$ cat src/rtl/seq_detector_param.sv
// Parameterised serial pattern detector: Moore FSM (IDLE/HUNT/MATCH) with selectable overlap.
// Optional saturating match counter is built only when SEQDET_COUNT_EN is defined.
module seq_detector_param #(
  parameter int PAT_W = 8,
  parameter int CNT_W = 16,
  parameter int LEN_W = $clog2(PAT_W) + 1
) (
  input  logic             clk,
  input  logic             reset_n,
  input  logic             din,
  input  logic             din_valid,
  input  logic             cfg_load,
  input  logic [PAT_W-1:0] pattern,
  input  logic [LEN_W-1:0] pat_len,
  input  logic             overlap,
  input  logic             cnt_clr,
  output logic             dout,
  output logic             cfg_err,
  output logic [CNT_W-1:0] match_count
);

  typedef enum logic [1:0] {IDLE, HUNT, MATCH} state_t;

  localparam logic [LEN_W-1:0] FILL_MAX = LEN_W'(PAT_W);

  state_t           state;
  logic [PAT_W-1:0] pat_q;
  logic [LEN_W-1:0] len_q;
  logic             ovl_q;
  logic [PAT_W-1:0] hist;
  logic [LEN_W-1:0] fill;

  logic [PAT_W-1:0] hist_nxt;
  logic [PAT_W-1:0] len_mask;
  logic [LEN_W-1:0] fill_nxt;
  logic             cfg_ok;
  logic             accept;
  logic             hit;

  // A hit only needs the newest len_q bits of history to line up with the pattern.
  always_comb begin
    cfg_ok   = (pat_len >= LEN_W'(2)) && (pat_len <= FILL_MAX);
    accept   = din_valid && !cfg_load && (state != IDLE);
    hist_nxt = {hist[PAT_W-2:0], din};
    fill_nxt = (fill == FILL_MAX) ? fill : fill + LEN_W'(1);
    len_mask = '0;
    for (int i = 0; i < PAT_W; i++) begin
      len_mask[i] = (i < int'(len_q));
    end
    hit = accept && (fill_nxt >= len_q) &&
          ((hist_nxt & len_mask) == (pat_q & len_mask));
  end

  always_ff @(posedge clk or negedge reset_n) begin
    if (!reset_n) begin
      state   <= IDLE;
      dout    <= 1'b0;
      cfg_err <= 1'b0;
      pat_q   <= '0;
      len_q   <= '0;
      ovl_q   <= 1'b0;
      hist    <= '0;
      fill    <= '0;
    end else if (cfg_load) begin
      pat_q   <= pattern;
      len_q   <= pat_len;
      ovl_q   <= overlap;
      hist    <= '0;
      fill    <= '0;
      dout    <= 1'b0;
      cfg_err <= !cfg_ok;
      state   <= cfg_ok ? HUNT : IDLE;
    end else if (state != IDLE) begin
      if (accept) begin
        hist <= hist_nxt;
        // Non-overlapping mode restarts the fill so matched bits are never reused.
        fill <= (hit && !ovl_q) ? '0 : fill_nxt;
      end
      state <= hit ? MATCH : HUNT;
      dout  <= hit;
    end
  end

`ifdef SEQDET_COUNT_EN
  logic [CNT_W-1:0] cnt;

  always_ff @(posedge clk or negedge reset_n) begin
    if (!reset_n) begin
      cnt <= '0;
    end else if (cnt_clr) begin
      cnt <= hit ? CNT_W'(1) : '0;
    end else if (hit && (cnt != {CNT_W{1'b1}})) begin
      cnt <= cnt + CNT_W'(1);
    end
  end

  assign match_count = cnt;
`else
  logic unused_cnt_clr;

  assign match_count    = '0;
  assign unused_cnt_clr = cnt_clr;
`endif

endmodule

$ cat config.mk
export PLATFORM = asap7
export DESIGN_NAME = seq_detector_param
export DESIGN_NICKNAME = d
export VERILOG_FILES = /design/src/rtl/seq_detector_param.sv
export SDC_FILE = /design/constraint.sdc
export NUM_CORES = 1
export LEC_CHECK = 0
export BUFFER_PORTS_ARGS = -buffer_cell BUFx2_ASAP7_75t_R
export CAP_MARGIN = 10
export CORE_ASPECT_RATIO = 1.1
export CORE_MARGIN = 2.5
export CORE_UTILIZATION = 55
export CORNER = WC
export DETAILED_ROUTE_END_ITERATION = 12
export PLACE_DENSITY_LB_ADDON = 0.2
export SYNTH_ARGS = -nofsm -noshare
export SYNTH_HDL_FRONTEND = slang
export SYNTH_SLANG_ARGS = --single-unit
$ cat constraint.sdc
# times in ps, capacitances in fF
create_clock -name clk -period 640 [get_ports clk]
set_clock_uncertainty 10 [all_clocks]
set_input_delay 128 -clock clk [delete_from_list [all_inputs] [get_ports clk]]
set_output_delay 128 -clock clk [all_outputs]
set_load 0.5 [all_outputs]
==> impl_metrics.tcl, run 1 <==
set metrics [dict create \
    run_status "finished, final reports clean" \
    postSynthRegisterBits 27 \
    max_cap_violations 0 \
    routed-via-count 1490 \
    worstMarginPinSlew_ps 195 \
    die_w_um 11.2 \
    grt_pass1_wl_um 718 \
    power_per_cell_area_nw_per_um2 2490 \
    tritoncts "done" \
    design.portCount 37 \
    place_hpwl_um 373 \
    cellLeakagePower_nw 207 \
    fp.coreArea_um2 39.9 \
    num-fill-cells 237 \
    cts_root_buf "BUFx2_ASAP7_75t_R" \
    timing.critical_path.to_type "register" \
    wl_um 457 \
    syn_inst 159 \
    seq_power_share 0.498 \
    power.share.switching 0.342 \
    setup-violations-final 0 \
    final_nets 218 \
    setup_total_negative_slack_ps 0 \
    most_frequent_cells_in_the_layout "DFFASRHQNx1_ASAP7_75t_R, TIEHIx1_ASAP7_75t_R, BUFx2_ASAP7_75t_R" \
    final_design_area_no_fill_um2 26.3 \
    hold_viol_final 0 \
    drtPass1Iterations 3 \
    critical_path_required_time_ps 687 \
    slew_viol_final 0 \
    power.share.clock 0.244 \
    largest_net_degree_at_the_start_of_global_routing 30 \
    cts_hold_buf 0 \
    grt_setup_unrepaired "no" \
    sequential_cell_area_um2 10.2 \
    pwr-share-comb 0.258 \
    net_switching_power_mw 0.0224 \
    postCtsSetupRepairBufs 0 \
    floorplan.die_area_um2 133 \
    post-route-drc-count 0 \
    drt-vias-per-instance 6.06 \
    finalWorstPathRequiredPeriod_ps 503 \
    ys.warnings.count 1 \
    std_cell_rows 24 \
    layout_worst_path_cycle_share 0.786 \
    worst_setup_path_start_kind "register" \
    clk-insertion-delay-late_ps 75 \
    cts_buffer_depth 2 \
    via_count_of_the_first_global_routing_pass 1405 \
    multiInputGateArea_um2 10.5 \
    synthesis.area_um2 23.4 \
    placed_cell_area_um2 26.0 \
    routedWlPerCell_um 1.86 \
    layout_cell_share_with_drive_strength_beyond_1 0.263 \
    worst_ir_drop_vdd_mv 0.779 \
    clock_sinks 27 \
    area_growth_syn_to_layout_pct 12.5 \
    place_congestion 0.515 \
    synth_cell_type_count 32 \
    global_route.overflow_total 0 \
    numCtsBuffers 3 \
    slew_headroom 0.392 \
    initial_core_util 0.586 \
    die_h_um 11.8 \
    crit_path_max_fanout 7 \
    synthesis.area_per_instance_um2 0.147 \
    clock_pin_slew_worst_setup_and_hold_paths_ps 66 \
    hold_path_class "input port to register" \
    clock.fmax_mhz 1990 \
    cts_htree_levels 1 \
    grt_util_overall 0.0425 \
    cell_internal_pwr_mw 0.0429 \
    first_iter_violations 40 \
    worstPathArrival_ps 550 \
    buffer_ports.inserted 19 \
    timing_worst_setup_path_type "register to register" \
    seq_area_frac_synth 0.438 \
    drt.antenna.violating_nets 0 \
    antenna_cells 0 \
    cts_resized 0 \
]
-- metrics by stage --
stage                     setup slack [ps]  hold WS, ps  instances  power [mW]  utilization
final                                  137         58.6        246      0.0654        0.659
after floorplan                        163         70.1        200      0.0481            -
after global routing                   128         49.6        246      0.0683        0.659
after CTS                              140         57.0        246      0.0657        0.659
after detailed placement               144         75.5        242      0.0501        0.652
after global placement                 145         73.4        242      0.0498        0.652
-- flip-flops by register name (all words and copies together) (netlist names) --
signal,cells
cfg_err,1
dout,1
fill,4
hist,7
len_q,4
ovl_q,1
pat_q,8
state,1
-- power by group through the flow --
| stage | registers [mW] | clock network, mW | logic [mW] |
|---|---|---|---|
| floorplan | 0.0326 | 0 | 0.0155 |
| global placement | 0.0334 | 0 | 0.0164 |
| detailed placement | 0.0335 | 0 | 0.0166 |
| CTS | 0.0326 | 0.0164 | 0.0167 |
| global route | 0.0328 | 0.0176 | 0.0179 |
| finish | 0.0326 | 0.0160 | 0.0169 |
-- synthesized netlist by cell type (all sizes together) --
cell type | count | area (µm²)
DFFASRHQN | 27 | 10.2
BUF | 26 | 2.01
AO21 | 19 | 1.66
NOR2 | 12 | 1.05
INV | 11 | 0.481
XNOR2 | 8 | 1.30
AND2 | 6 | 0.525
OAI22 | 6 | 0.875
NAND2 | 5 | 0.437
AND3 | 4 | 0.350
AO32 | 4 | 0.467
OR2 | 4 | 0.350
OR3 | 4 | 0.365
AO22 | 3 | 0.394
AO31 | 3 | 0.700
OAI21 | 3 | 0.350
AND5 | 2 | 0.408
NAND3 | 2 | 0.321
OA21 | 2 | 0.204
AND4 | 1 | 0.102
AO221 | 1 | 0.160
OA211 | 1 | 0.117
OA22 | 1 | 0.146
OR4 | 1 | 0.102
TIEHI | 1 | 0.0437
TIELO | 1 | 0.0437
XOR2 | 1 | 0.160
-- critical path, cell delays in order (launching register included) --
cell and delay (ps):
DFFASRHQNx1_ASAP7_75t_R 141, OR3x2_ASAP7_75t_R 76, XNOR2x1_ASAP7_75t_R 46, AO32x1_ASAP7_75t_R 51, OR3x1_ASAP7_75t_R 54, NAND3x1_ASAP7_75t_R 41, AND5x2_ASAP7_75t_R 64
-- layout make-up --
| cell class | count | share of cell area |
|---|---|---|
| multi-input combinational | 93 | 0.401 |
| sequential | 27 | 0.389 |
| tie | 43 | 0.0715 |
| timing repair buffer | 20 | 0.0555 |
| tap | 48 | 0.0532 |
| inverter | 11 | 0.0183 |
| clock buffer | 4 | 0.0111 |
-- logic make-up (layout without fill, tap and decap cells) --
logic type,count (synthesis),in the layout,share of synthesized area
AO/OA/AOI/OAI,43,43,0.217
XOR/XNOR,9,9,0.0624
AND/OR/NAND/NOR,41,41,0.172
buffers and inverters,37,35,0.107
flip-flops,27,27,0.438
other,2,43,0.00375
-- per-layer routing --
layer  track usage  routed length (µm)  share of wire  vias up
M7               0                   0              0        -
M6               0                   0              0        0
M5          0.0249                  47           0.10        0
M4          0.0137                  33          0.072       28
M3          0.0880                 225           0.49       84
M2          0.0804                 151           0.33      820
M1               -                   -              -      558
-- worst paths after layout --
kind / from / to / slack, ps / depth (start not counted)
setup / recovery: fill[1]$_DFFE_PN0P_ / fill[1]$_DFFE_PN0P_ / 137 / 6
hold / removal: pattern[5] / pat_q[5]$_DFFE_PN0P_ / 59 / 2
setup reg to reg: fill[1]$_DFFE_PN0P_ / fill[1]$_DFFE_PN0P_ / 137 / 6
hold reg to reg: cfg_err$_DFFE_PN0P_ / cfg_err$_DFFE_PN0P_ / 72 / 1
max in group asynchronous: reset_n / fill[2]$_DFFE_PN0P_ / 512 / 1
min in group asynchronous: reset_n / cfg_err$_DFFE_PN0P_ / 63 / 1
No activity file was read; power rests on OpenSTA's default activity.
==> run 2, diff against run 1 <==
- CORE_UTILIZATION: 55 -> 50
- clock period: 640 -> 430 ps (I/O delays scaled with it)
==> impl_metrics.tcl, run 2 (synthesized netlist as in run 1, its figures left out) <==
set metrics [dict create \
    num-fill-cells 254 \
    tritoncts "done" \
    detailroute.wirelength.m3_um 255 \
    grt_setup_unrepaired "yes" \
    drtPass1Iterations 3 \
    critical_path_required_time_ps 479 \
    first_iter_violations 24 \
    die_w_um 11.5 \
    critical_path.startpoint "fill[0]$_DFFE_PN0P_" \
    most_frequent_cells_in_the_layout "BUFx2_ASAP7_75t_R, DFFASRHQNx1_ASAP7_75t_R, TIEHIx1_ASAP7_75t_R" \
    power_per_cell_area_nw_per_um2 3770 \
    clock_sinks 27 \
    globalRoute.busiestLayer "M3" \
    crit_path_end "fill[1]$_DFFE_PN0P_" \
    violations "setup timing" \
    critical-path-max-stage-delay_ps 113 \
    die_h_um 12.2 \
    run_status "finished with violations" \
    layout_commonest_cell "BUFx2_ASAP7_75t_R" \
    routedWlPerCell_um 1.78 \
    layout_worst_path_cycle_share 1.04 \
    top_regs "pat_q x8, hist x7" \
    placed_cell_area_um2 27.7 \
    timing.critical_path.to_type "register" \
    numCtsBuffers 3 \
    r2r.worst_path.cells 6 \
    wl_um 489 \
    dp_cells 267 \
    dr_wl_m4_um 55 \
    grt_pass1_wl_um 763 \
    design.portCount 37 \
    hold_viol_final 0 \
    largest_reg_flops 8 \
    place_hpwl_um 397 \
    hold_path_class "input port to register" \
    globalRoutem2Util 0.0780 \
    slew_headroom 0.392 \
    largest_net_degree_at_the_start_of_global_routing 30 \
    place_congestion 0.492 \
    worst_setup_path_start_kind "register" \
    global_route.overflow_total 0 \
    setup_total_negative_slack_ps -35.7 \
    area_growth_syn_to_layout_pct 21.6 \
    final_critical_path_setup_slack_ps -16.2 \
    cellLeakagePower_nw 249 \
    worst_ir_drop_vdd_mv 1.12 \
    drt-m2-wl_um 151 \
    std_cell_rows 25 \
    antenna_cells 0 \
    clock_pin_slew_worst_setup_and_hold_paths_ps 72 \
    critical_path.cell_chain "OR3x2 > XNOR2x1 > AO32x1 > OR3x1 > NAND3x1 > AND5x2" \
    cts_htree_levels 1 \
    grt_util_overall 0.0419 \
    layout_cell_share_with_drive_strength_beyond_1 0.348 \
    final_cells 274 \
    routed-via-count 1620 \
    floorplan.die_area_um2 140 \
    buffer_ports.inserted 19 \
    timing_worst_setup_path_type "register to register" \
    drt.antenna.violating_nets 0 \
    cts_root_buf "BUFx2_ASAP7_75t_R" \
    initial_core_util 0.538 \
    finalWorstPathRequiredPeriod_ps 446 \
    regToRegEndpoint "fill[1]$_DFFE_PN0P_" \
    worstPathArrival_ps 495 \
    clk-insertion-delay-late_ps 77 \
    worstMarginPinSlew_ps 195 \
    largest_register "pat_q" \
    worst_r2r_startpoint "fill[0]$_DFFE_PN0P_" \
    final_nets 244 \
    clock.fmax_mhz 2240 \
    post-route-drc-count 0 \
    slew_viol_final 0 \
    cts_buffer_depth 2 \
    fp.coreArea_um2 43.4 \
    globalRoutem4Util 0.0199 \
    final_design_area_no_fill_um2 28.4 \
    crit_path_max_fanout 4 \
    hold-path-cell-count 2 \
    max_cap_violations 0 \
    critical-path-slowest-cell "DFFASRHQNx1_ASAP7_75t_R" \
    drt-vias-per-instance 5.91 \
    setup-violations-final 4 \
    m3_demand_to_capacity_share_in_global_routing 0.0887 \
    worst-r2r-setup-slack_ps -16 \
    via_count_of_the_first_global_routing_pass 1568 \
]
-- run 2: power breakdown --
group	internal, mW	total, mW	switching [mW]
sequential	0.0440	0.0472	0.00311
combinational	0.0144	0.0291	0.0145
clock	0.0134	0.0308	0.0175
-- run 2: per-stage QoR --
stage / util / hold WS, ps / setup slack, ps / total power, mW
detailed placement: 0.640 / 75.0 / -23.7 / 0.0770
global placement: 0.640 / 73.2 / -19.7 / 0.0766
floorplan: - / 47.8 / -36.1 / 0.0715
CTS: 0.653 / 12.1 / -17.1 / 0.107
global route: 0.655 / 5.50 / -29.9 / 0.111
finish: 0.655 / 12.5 / -16.2 / 0.107
-- run 2: worst min path at each step --
stage | end | slack (ps) | from
final | pat_q[7]$_DFFE_PN0P_ | 13 | pattern[7]
after CTS | pat_q[7]$_DFFE_PN0P_ | 12 | pattern[7]
after global placement | cfg_err$_DFFE_PN0P_ | 73 | cfg_err$_DFFE_PN0P_
after detailed placement | cfg_err$_DFFE_PN0P_ | 75 | cfg_err$_DFFE_PN0P_
after floorplan | cfg_err$_DFFE_PN0P_ | 48 | reset_n
after global routing | pat_q[1]$_DFFE_PN0P_ | 5 | pattern[1]
-- run 2: routing by layer --
metal,part of all wire,up-vias
M1,-,610
M2,0.31,878
M3,0.52,109
M4,0.11,23
M5,0.057,0
M6,0,0
M7,0,-
-- run 2: final cells by class --
class / count / area, µm² / share of cell area
inverter: 11 / 0.481 / 0.0169
clock buffer: 4 / 0.423 / 0.0149
tap: 50 / 1.46 / 0.0513
sequential: 27 / 10.2 / 0.360
tie: 43 / 1.88 / 0.0662
multi-input combinational: 93 / 10.5 / 0.371
timing repair buffer: 46 / 3.38 / 0.119
-- run 2: repair_timing --
item	4_1_cts	5_1_grt
pin swaps	4	4
gates resized for setup	1	0
setup buffers	2	1
hold buffers	0	0
setup endpoints to repair	4	4
-- run 2: critical path, delay by kind of cell, from the launching register on --
kind / cells / cell delay [ps]
and+or+nand+nor: 4 / 210
xor gates and xnor gates: 1 / 44
AOI/OAI and AO/OA: 1 / 51
DFF: 1 / 113
